==> config.mk <==
export PLATFORM = asap7
export DESIGN_NAME = atm_keypad_frontend
export DESIGN_NICKNAME = d
export VERILOG_FILES = /design/src/rtl/atm_keypad_frontend.sv
export SDC_FILE = /design/constraint.sdc
export NUM_CORES = 1
export LEC_CHECK = 0
export BUFFER_PORTS_ARGS = -buffer_cell BUFx2_ASAP7_75t_R
export CAP_MARGIN = 25
export CORE_ASPECT_RATIO = 2
export CORE_MARGIN = 2
export CORE_UTILIZATION = 65
export CORNER = BC
export CTS_CLUSTER_DIAMETER = 20
export CTS_CLUSTER_SIZE = 40
export DETAILED_ROUTE_END_ITERATION = 8
export PLACE_DENSITY = 0.95
export SLEW_MARGIN = 10
export SYNTH_ARGS = -nofsm -noshare
export SYNTH_HDL_FRONTEND = slang
export SYNTH_SLANG_ARGS = --single-unit
==> constraint.sdc <==
# times in ps, capacitances in fF
create_clock -name clk -period 690 [get_ports clk]
set_input_delay 69 -clock clk [delete_from_list [all_inputs] [get_ports clk]]
set_output_delay 69 -clock clk [all_outputs]
set_load 2 [all_outputs]
==> src/rtl/atm_keypad_frontend.sv <==
// ATM keypad front end: collects account, PIN, operation, amount and new PIN
// from single-cycle key strobes and presents them as one request to the ATM controller.
//
// state    | meaning
// S_ACC    | waiting for account digit + ENTER
// S_PIN    | collecting 4-digit BCD PIN
// S_OP     | selecting operation 1-5
// S_AMT    | entering binary transaction amount
// S_NEWPIN | collecting 4-digit replacement PIN
// S_SEND   | request valid, waiting for req_ready
module atm_keypad_frontend #(
  parameter logic [15:0] MAX_AMT = 16'd9999
) (
  input  logic        clk,
  input  logic        rst,
  input  logic        key_valid,
  input  logic [3:0]  key_code,
  input  logic        req_ready,
  output logic        req_valid,
  output logic [2:0]  operation,
  output logic [3:0]  acc_num,
  output logic [15:0] pin,
  output logic [15:0] new_pin,
  output logic [15:0] amount,
  output logic        key_err,
  output logic [2:0]  state
);

  typedef enum logic [2:0] {
    S_ACC    = 3'd0,
    S_PIN    = 3'd1,
    S_OP     = 3'd2,
    S_AMT    = 3'd3,
    S_NEWPIN = 3'd4,
    S_SEND   = 3'd5
  } state_t;

  localparam logic [3:0] K_ENTER  = 4'hA;
  localparam logic [3:0] K_CLEAR  = 4'hB;
  localparam logic [3:0] K_CANCEL = 4'hC;

  state_t      state_q, state_n;
  logic        acc_cnt, acc_cnt_n;
  logic [2:0]  pin_cnt, pin_cnt_n;
  logic [2:0]  np_cnt, np_cnt_n;
  logic [3:0]  acc_n;
  logic [15:0] pin_n, np_n, amt_n;
  logic [2:0]  op_n;
  logic        err_n;
  logic        clear_all;
  logic        is_digit;
  logic [20:0] amt_calc;
  logic        amt_ok;

  assign state    = state_q;
  assign is_digit = (key_code <= 4'd9);
  // Widened so the x10 step can never wrap before the limit compare.
  assign amt_calc = 21'(amount) * 21'd10 + 21'(key_code);
  assign amt_ok   = (amt_calc <= 21'(MAX_AMT));

  always_comb begin
    state_n   = state_q;
    acc_n     = acc_num;
    acc_cnt_n = acc_cnt;
    pin_n     = pin;
    pin_cnt_n = pin_cnt;
    np_n      = new_pin;
    np_cnt_n  = np_cnt;
    op_n      = operation;
    amt_n     = amount;
    err_n     = 1'b0;
    clear_all = 1'b0;

    case (state_q)
      S_SEND: begin
        if (req_ready) begin
          if (operation == 3'd5) begin
            clear_all = 1'b1;
            state_n   = S_ACC;
          end else begin
            if (operation == 3'd4) pin_n = new_pin;
            op_n     = 3'd0;
            amt_n    = 16'd0;
            np_n     = 16'd0;
            np_cnt_n = 3'd0;
            state_n  = S_OP;
          end
        end
      end
      S_ACC, S_PIN, S_OP, S_AMT, S_NEWPIN: begin
        if (key_valid) begin
          if (key_code == K_CANCEL) begin
            clear_all = 1'b1;
            state_n   = S_ACC;
          end else if (key_code == K_CLEAR) begin
            case (state_q)
              S_ACC:    begin acc_n = 4'd0;   acc_cnt_n = 1'b0; end
              S_PIN:    begin pin_n = 16'd0;  pin_cnt_n = 3'd0; end
              S_OP:     op_n = 3'd0;
              S_AMT:    amt_n = 16'd0;
              S_NEWPIN: begin np_n = 16'd0;   np_cnt_n = 3'd0; end
              default:  ;
            endcase
          end else if (key_code > K_CANCEL) begin
            err_n = 1'b1;
          end else begin
            case (state_q)
              S_ACC: begin
                if (is_digit) begin
                  acc_n     = key_code;
                  acc_cnt_n = 1'b1;
                end else if (acc_cnt) state_n = S_PIN;
                else err_n = 1'b1;
              end
              S_PIN: begin
                if (is_digit) begin
                  if (pin_cnt < 3'd4) begin
                    pin_n     = {pin[11:0], key_code};
                    pin_cnt_n = pin_cnt + 3'd1;
                  end else err_n = 1'b1;
                end else if (pin_cnt == 3'd4) state_n = S_OP;
                else err_n = 1'b1;
              end
              S_OP: begin
                if (is_digit) begin
                  if (key_code >= 4'd1 && key_code <= 4'd5) op_n = key_code[2:0];
                  else err_n = 1'b1;
                end else begin
                  case (operation)
                    3'd2, 3'd3: state_n = S_AMT;
                    3'd4:       state_n = S_NEWPIN;
                    3'd1, 3'd5: state_n = S_SEND;
                    default:    err_n = 1'b1;
                  endcase
                end
              end
              S_AMT: begin
                if (is_digit) begin
                  if (amt_ok) amt_n = amt_calc[15:0];
                  else err_n = 1'b1;
                end else if (amount != 16'd0) state_n = S_SEND;
                else err_n = 1'b1;
              end
              S_NEWPIN: begin
                if (is_digit) begin
                  if (np_cnt < 3'd4) begin
                    np_n     = {new_pin[11:0], key_code};
                    np_cnt_n = np_cnt + 3'd1;
                  end else err_n = 1'b1;
                end else if (np_cnt == 3'd4) state_n = S_SEND;
                else err_n = 1'b1;
              end
              default: ;
            endcase
          end
        end
      end
      default: state_n = S_ACC;
    endcase

    if (clear_all) begin
      acc_n     = 4'd0;
      acc_cnt_n = 1'b0;
      pin_n     = 16'd0;
      pin_cnt_n = 3'd0;
      np_n      = 16'd0;
      np_cnt_n  = 3'd0;
      op_n      = 3'd0;
      amt_n     = 16'd0;
    end
  end

  always_ff @(posedge clk) begin
    if (!rst) begin
      state_q   <= S_ACC;
      req_valid <= 1'b0;
      key_err   <= 1'b0;
      operation <= 3'd0;
      acc_num   <= 4'd0;
      acc_cnt   <= 1'b0;
      pin       <= 16'd0;
      pin_cnt   <= 3'd0;
      new_pin   <= 16'd0;
      np_cnt    <= 3'd0;
      amount    <= 16'd0;
    end else begin
      state_q   <= state_n;
      req_valid <= (state_n == S_SEND);
      key_err   <= err_n;
      operation <= op_n;
      acc_num   <= acc_n;
      acc_cnt   <= acc_cnt_n;
      pin       <= pin_n;
      pin_cnt   <= pin_cnt_n;
      new_pin   <= np_n;
      np_cnt    <= np_cnt_n;
      amount    <= amt_n;
    end
  end

endmodule

==> run metrics, run 1 <==
hold crit path type=in2reg; Residual DRC=0; Clock power frac=between 40% and 50%; Syn Inst Count=671; Synth Area per Inst=around 0.12 um2; setup TNS=0 ps; Tcrit/Tclk final=59.8%; Peak VDD IR=2010 uV; via/cell ratio=between 7 and 8; Yosys reg bits=67; WP data arrival=458 ps; Post-DRT Antenna Nets=0; NetSw=75.7 uW; synthesis warning total=1; measured slew at the worst slew-check pin=194 ps; max_cap viols=0; pin count of the biggest net entering global routing=54; Worst setup SP type=flip-flop; Leakage=~0.061 uW; vias in the first global route=5806; die width=11.7 um; Detailed Route WL=1.81 mm; Compound-Gate Fraction of Synth Area=28.0%; Yosys cell types=42; Area Overhead vs Synth=8.99%; Clock transition at path regs=10 ps; CTS Hold Buffers Added=0; CTS Sinks=67; RSZ-0062 raised after global routing=no; CTS tree=done; fin nets=715; simple-gate share of the synthesized area=a little over a quarter; Initial Util=67.0%; clock latency on the worst-skew pair=48 ps; Tot Pwr=352 uW; Post-CTS Setup Repair Bufs=0; Internal=276 uW; Slew headroom=39.3%; Reg power frac=43.6%; Core Box Area=roughly 120 um2; IO Port Bufs=67; Switching Fraction=21.5%; Post-synth top flop=DFFHQNx1; register area share after synthesis=about a quarter; first-pass GRT wire length=2.87 mm; WL/cell=around 2.2 um; largest family of logic cells by synthesized area=compound AO/OA/AOI/OAI gates; first drt pass iteration count=4; gpl congestion=around 0.62; cts repair resizes=0; post-layout min period=between 400 and 500 ps; Die ar.=228 um2; status=complete, no violations; Inserted Diodes=0; DR iter-0 viols=245; Final Skew=about 2.7 ps; Clock H-tree levels=3; Filler cells=551; Setup Crit Path Kind=reg2reg; HPWL Detailed=1.38 mm; CTS Buf Count=9; via count of the routed design=6242; Total GRT Usage=9.50%; logic gate share of total power=under 10%; CP Max Fanout=17; Die Height=19.5 um; XOR/XNOR Fraction of Synth Area=7.86%; highest clock rate=2420 MHz; layout cell share with drive strength beyond 1=40.2%; crit path capture type=flip-flop; Mapped Nets=683; Pins Over Slew Limit=0; # rows=56; Final setup viols=0; async set-reset flop share out of synthesis=0%; Mapped Area=77.7 um2; Pwr per Cell Area=a little over 4000 mW/mm2; num ports=between 60 and 70; clock buffer depth=2; Critical Path RT=735 ps; Root Driver=BUFx4; grt total ovfl=0; Hold Violations, Final=0; Adder-Cell Fraction of Synth Area=2.23%
-- worst max-delay path, stage by stage, from the launching register on --
cell and delay (ps):
DFFHQNx1 60, XNOR2x2 34, OR2x2 17, INVx1 8, FAx1 25, NOR2x1 15
OA21x2 19, AO22x2 20, OAI21x1 14, AND4x1 22, OR4x1 32, NAND3x1 16
AO22x2 22, OA31x2 40, NOR2x2 29, AO21x2 28
-- cell families (layout without fill, tap and decap cells) --
kind of cell	after synthesis	in the layout
simple gates	225	225
compound gates	192	192
buf+inv	138	173
flops	67	67
xor+xnor	38	38
fa+ha+maj	11	11
-- power groups by stage --
stage | combinational, uW | sequential, uW | clock, uW
floorplan | 26.2 | 157 | 0
global placement | 30.5 | 157 | 0
detailed placement | 31.0 | 157 | 0
CTS | 31.1 | 153 | 167
global route | 32.6 | 153 | 172
finish | 31.5 | 153 | 167
-- path summary, 6_finish.rpt --
check                               start        end  slack (ps)  cells past startpoint
worst min-delay path                  rst   state[1]          42                      2
worst min register to register     pin[0]     pin[0]          46                      2
worst max register to register  amount[1]  amount[5]         277                     15
worst max-delay path            amount[1]  amount[5]         277                     15
-- stage by stage --
step                      hold WS [ps]  std cells  setup WS, ps  cell area, um2  utilization (%)
after CTS                         40.7        818           284            84.7             73.1
after detailed placement          45.0        804           282            81.9             70.7
after global routing              40.3        818           269            84.7             73.1
after floorplan                   43.7        671           316            77.7                -
final                             41.7        818           277            84.7             73.1
after global placement            45.2        804           291            81.9             70.7
-- cells in the final DEF, fill, tap and decap left out, types with 17 or more instances in the layout --
master / instances
OR2x2: 17
OA21x2: 30
INVx1: 89
AND3x1: 41
NOR2x1: 20
XOR2x2: 21
NAND2x1: 52
AO21x1: 40
DFFHQNx1: 67
OR3x1: 25
BUFx2: 69
OA211x2: 51
AND2x2: 38
AO22x1: 18
-- state kept, by name (all words and copies together) (netlist names) --
register and flops:
amount 16, new_pin 16, pin 16, acc_num 4, np_cnt 3, operation 3
pin_cnt 3, state 3, acc_cnt 1, key_err 1, req_valid 1
-- Yosys cell counts (2+ instances only) --
library cell	n	share of area, %
AOI21x1	7	1.1
AO21x2	10	1.3
OA21x2	30	3.9
AO22x2	2	0.38
AO221x1	11	2.1
DFFHQNx1	67	25
AND2x2	38	4.3
FAx1	4	1.1
OAI21x1	11	1.7
AO22x1	18	3.0
BUFx3	7	0.79
AND3x1	41	4.6
NOR2x1	20	2.3
INVx2	3	0.23
OA211x2	51	7.7
NAND3x1	3	0.62
AND4x1	16	2.1
AND2x4	2	0.38
MAJx2	7	1.2
BUFx6f	5	0.94
AO21x1	40	4.5
OR4x1	7	0.92
XNOR2x2	16	3.3
AO32x1	5	0.75
AOI221x1	2	0.53
BUFx2	31	2.9
INVx1	89	5.0
XOR2x2	21	4.3
BUFx4f	3	0.45
OR2x2	17	1.9
OR3x1	25	2.8
NAND2x1	52	5.9
-- cell type report --
| class | instances | area [um2] | area share (%) |
|---|---|---|---|
| multi-input cells | 466 | 50.2 | 59.2 |
| inverters | 92 | 4.07 | 4.80 |
| well taps | 112 | 3.27 | 3.86 |
| repair buffers | 67 | 4.88 | 5.77 |
| clock buffers | 14 | 2.78 | 3.29 |
| flip-flops and latches | 67 | 19.5 | 23.1 |
-- routing by layer --
| layer | track usage [%] | share of wire (%) | up-vias | wire [um] |
|---|---|---|---|---|
| M4 | 2.81 | 8.5 | 81 | 154 |
| M7 | 0 | 0 | - | 0 |
| M2 | 15.5 | 27 | 3372 | 490 |
| M6 | 0 | 0 | 0 | 0 |
| M3 | 23.9 | 60 | 423 | 1090 |
| M1 | - | - | 2366 | - |
| M5 | 2.88 | 4.1 | 0 | 74 |
No activity file was read; power rests on OpenSTA's default activity.
==> inputs of run 2 (changes only) <==
CORE_UTILIZATION = 60   (was 65)
PLACE_DENSITY = 0.92   (was 0.95)
clock period = 410 ps   (was 690 ps; I/O delays follow)
==> run 2 against run 1 <==
  * Power increased by 45%
  * Flip-flop and latch count unchanged
  * Fmax increased by 7.4%
  * Die area increased by 6.0%
  * Combinational power increased by 68%
  * Count of clock-buffer cells in the layout unchanged
  * Wire length increased by 3.8%
  * Critical endpoint unchanged
==> run metrics, run 2 (synthesis gave the netlist of run 1 again) <==
status=complete, no violations; worst hold slack=roughly 15 ps; Die Height=between 20 and 25 um; cts repair resizes=0; Core Box Area=127 um2; Final Skew=2.83 ps; Final setup viols=0; most common cell after layout, fill and taps aside=INVx1; CTS tree=done; gpl congestion=around 0.62; fin nets=727; Pins Over Slew Limit=0; Initial Util=61.1%; Die ar.=242 um2; Clock H-tree levels=3; Tcrit/Tclk final=93.8%; clock buffer depth=2; hold path cells=2; HPWL Detailed=1.47 mm; Worst setup SP type=flip-flop; clock latency on the worst-skew pair=around 47 ps; DR iter-0 viols=195; grt total ovfl=0; via count of the routed design=6296; Tot Pwr=512 uW; layout cell share with drive strength beyond 1=~41%; max_cap viols=0; r2r worst-path depth=15; CTS Buf Count=9; highest clock rate=around 2600 MHz; vias in the first global route=between 5k and 6k; num ports=68; measured slew at the worst slew-check pin=130 ps; pin count of the biggest net entering global routing=between 50 and 60; most frequent cells in the layout=INVx1, BUFx2, DFFHQNx1, NAND2x1, OA211x2; first drt pass iteration count=4; Final Cell Area=85.1 um2; post-layout min period=385 ps; CTS Sinks=67; crit path capture type=flip-flop; first-pass GRT wire length=just under 3 mm; WP data arrival=430 ps; Pwr per Cell Area=~6000 mW/mm2; top flop regs=amount x16, new_pin x16, pin x16; hold crit path type=in2reg; Leakage=0.0618 uW; Detailed Route WL=~1.9 mm; setup TNS=0 ps; Setup Crit Path Kind=reg2reg; Post-CTS Setup Repair Bufs=0; Total GRT Usage=9.04%; RSZ-0062 raised after global routing=no; Root Driver=BUFx4; Final Util=66.9%; die width=~12 um; Peak VDD IR=between 2000 and 2500 uV; Hold Violations, Final=0; Area Overhead vs Synth=9.55%; placed cell areas=83.2 um2; Residual DRC=0; Inserted Diodes=0; IO Port Bufs=between 60 and 70; Critical Path RT=455 ps; Slew headroom=59.4%; via/cell ratio=7.51; Clock transition at path regs=16 ps; Post-DRT Antenna Nets=0; CP Max Fanout=17; CTS Hold Buffers Added=0; # rows=59; WL/cell=2.24 um
-- run 2: changes by cell type in the layout (fill, tap and decap cells not counted) --
| cell | change |
|---|---|
| BUFx12 | +1 |
| BUFx4 | +8 |
| INVx3 | +1 |
| INVx5 | +1 |
| BUFx6f | +1 |
| BUFx24 | -1 |
| BUFx10 | -8 |
| BUFx3 | +11 |
-- run 2: per-layer routing --
| layer | GRT usage (%) | wire, um | vias up |
|---|---|---|---|
| M7 | 0 | 0 | - |
| M6 | 0 | 0 | 0 |
| M5 | 3.10 | 80 | 0 |
| M4 | 3.34 | 197 | 82 |
| M3 | 22.4 | 1080 | 462 |
| M2 | 14.3 | 513 | 3360 |
| M1 | - | - | 2392 |
-- run 2: final cells by class --
cell class | count | area (um2)
repair buffers | 79 | 5.99
flip-flops and latches | 67 | 19.5
clock inverters | 2 | 0.175
well taps | 118 | 3.44
clock buffers | 14 | 1.76
fillers | 665 | 42.2
multi-input cells | 466 | 50.2
inverters | 92 | 4.07
-- run 2: metrics by stage --
step	std cells	setup WS, ps
4_1_cts	838	28.7
5_1_grt	838	15.5
6_report	838	25.5
3_5_place_dp	822	26.7
3_3_place_gp	822	34.5
2_1_floorplan	671	35.6
-- run 2: path summary, 6_finish.rpt --
kind	to	startpoint	slack, ps
min reg2reg	pin[1]	pin[1]	46
max reg2reg	amount[5]	amount[1]	25
max	amount[5]	amount[1]	25
min	state[1]	rst	15
-- run 2: power by group --
part           switching (uW)  internal, uW  total (uW)
Sequential               3.63           252         256
Combinational            29.9          23.0        52.9
Clock                    92.0           111         203
-- run 2: worst max-delay path: stages, from the launching register on --
cell      delay, ps
DFFHQNx1         42
BUFx3            21
OR2x2            18
INVx1             9
FAx1             31
NOR2x1           15
AO22x1           24
AO22x2           24
OAI21x1          10
AND4x1           32
OR4x1            19
AO21x1           15
AO22x2           18
OA31x2           39
NOR2x2           29
AO21x2           28
==> inputs of run 3 (changes only) <==
ABC_AREA = 1   (was default)
==> run 3 against run 2 <==
  * Cell count grew 8.2%
  * Worst hold slack got worse by 6.6 ps
  * Count of clock-buffer cells in the layout did not move
  * Power is 7.1% higher
  * Cell area grew 7.8%
  * Synthesized area rose by 6.8%
  * Sequential power about the same
  * Sequential share of layout area fell by 1.7 points
  * Setup slack lost 0.80 ps
==> run metrics, run 3 <==
status=complete, no violations; Synth area leaders=DFFHQNx1, NOR2x1, XOR2x2; WP buf/inv=2; Clock H-tree levels=3; Hold Violations, Final=0; Final setup viols=0; cts repair resizes=0; Leakage=0.0623 uW; Worst setup SP type=flip-flop; Syn Inst Count=728; Pwr per Cell Area=5970 mW/mm2; setup TNS=0 ps; register area share after synthesis=approximately a quarter; Synth top area share=a little under a quarter; Post-DRT Antenna Nets=0; Slew headroom=65.5%; pin count of the biggest net entering global routing=47; Yosys cell types=36; Mapped Nets=740; async set-reset flop share out of synthesis=0%; Die Height=20.6 um; vias in the first global route=6278; Final Skew=2.36 ps; most common cell after layout, fill and taps aside=INVx1; Residual DRC=0; area leader, netlist=DFFHQNx1; measured slew at the worst slew-check pin=roughly 110 ps; crit path capture type=flip-flop; most frequent cells in the layout=INVx1, NOR2x1, BUFx2, DFFHQNx1, NAND2x1; grt total ovfl=0; Post-synth top flop=DFFHQNx1; Area Overhead vs Synth=10.6%; via/cell ratio=7.03; Tcrit/Tclk final=94.0%; DR iter-0 viols=140; highest clock rate=2600 MHz; first-pass GRT wire length=about 3.0 mm; Initial Util=61.0%; delay-heaviest family, CP=simple AND/OR/NAND/NOR gates; die width=12.3 um; Detailed Route WL=1.88 mm; fin nets=793; CTS tree=done; XOR/XNOR Fraction of Synth Area=between 9 and 10%; Inserted Diodes=0; layout cell share with drive strength beyond 1=31.7%; clock buffer depth=2; gpl congestion=0.600; RSZ-0062 raised after global routing=no; simple-gate share of the synthesized area=25.5%; r2r worst-path depth=16; synthesis warning total=1; Setup Crit Path Kind=reg2reg; Yosys reg bits=67; IO Port Bufs=67; CTS Hold Buffers Added=0; clock latency on the worst-skew pair=between 40 and 50 ps; worst hold slack=between 8 and 9 ps; num ports=68; crit-path cells=XNOR2x2 > NOR2x1 > FAx1 > INVx1 > AND3x1 > NAND2x1 > AOI21x1 > NAND2x1 > NOR2x1 > NAND2x1 > OAI21x1 > OAI21x1 > AOI21x1 > BUFx6f > OAI21x1 > AOI21x1; largest family of logic cells by synthesized area=compound AO/OA/AOI/OAI gates; Clock transition at path regs=10 ps; Core Box Area=136 um2; post-layout min period=385 ps; Pins Over Slew Limit=0; HPWL Detailed=around 1.6 mm; synth cell count leaders=INVx1, NOR2x1, DFFHQNx1, NAND2x1, AOI21x1; Post-CTS Setup Repair Bufs=0; top-count cell post-synth=INVx1; CP Max Fanout=10; CTS Sinks=67; Critical-path top delay cell=DFFHQNx1; WL/cell=between 2 and 2.5 um; top flop regs=amount x16, new_pin x16, pin x16; hold crit path type=in2reg; Peak VDD IR=2980 uV; max_cap viols=0; Critical Path RT=444 ps; Synth Area per Inst=0.114 um2; Crit path depth=16; # rows=61; Compound-Gate Fraction of Synth Area=29.4%; Total GRT Usage=between 8 and 9%; Root Driver=BUFx4; Adder-Cell Fraction of Synth Area=0.984%; hold path cells=2; via count of the routed design=6380; Die ar.=254 um2; Mapped Area=about 83 um2; CTS Buf Count=9; WP data arrival=419 ps; first drt pass iteration count=4; worst stage delay on the critical path=59 ps
-- run 3: cell types whose count changed in the layout (fill, tap and decap cells not counted), moves of 17 or more --
cell	before	now
NOR2x1	20	69
OAI21x1	11	44
AND3x1	41	16
OR3x1	25	1
AOI21x1	7	49
INVx1	89	128
OA211x2	51	34
OR2x2	17	0
-- run 3: path summary, 6_finish.rpt --
path	startpoint	to	slack (ps)
setup / recovery	amount[3]	amount[2]	25
hold / removal	rst	req_valid	9
setup reg to reg	amount[3]	amount[2]	25
hold reg to reg	operation[2]	operation[2]	44
-- run 3: kinds of logic after synthesis --
logic type,after synthesis
AND/OR/NAND/NOR,219
XOR/XNOR,47
adder cells (fa/ha/maj),4
flip-flops,67
buffers and inverters,177
AO/OA/AOI/OAI,214
-- run 3: stage by stage --
step | power [uW] | setup WS (ps) | util [%] | instances | cell area, um2
final | 548 | 24.7 | 67.5 | 907 | 91.8
after global routing | 557 | 11.8 | 67.5 | 907 | 91.8
after CTS | 548 | 27.1 | 67.5 | 907 | 91.8
after detailed placement | 308 | 31.0 | 65.7 | 892 | 89.4
after global placement | 307 | 39.3 | 65.7 | 892 | 89.4
after floorplan | 298 | 32.9 | - | 728 | 83.0
-- run 3: cell type report --
cell class,instances,area (um2)
clock buffer,14,2.35
clock inverter,1,0.0729
fill,678,44.3
inverter,139,6.24
multi-input combinational,484,54.0
sequential,67,19.5
tap,122,3.56
timing repair buffer,80,6.08
-- run 3: routing by layer --
metal | GRT usage (%) | routed length, um
M3 | 22.9 | 1140
M2 | 14.2 | 509
M7 | 0.154 | 3
M6 | 0.196 | 5
M5 | 2.60 | 72
M4 | 2.50 | 153
-- run 3: worst reg2reg max path: cells and delay by family, from the launching register on --
kind / cells / stage delay (ps)
AND/OR/NAND/NOR: 6 / 96
flip-flops: 1 / 59
adder cells (fa/ha/maj): 1 / 47
AO/OA/AOI/OAI: 6 / 92
XOR/XNOR: 1 / 35
buffers and inverters: 2 / 42
-- run 3: report_power, final --
group          internal (uW)  switching [uW]
combinational           18.8            27.8
clock                    151            95.5
sequential               253            1.63
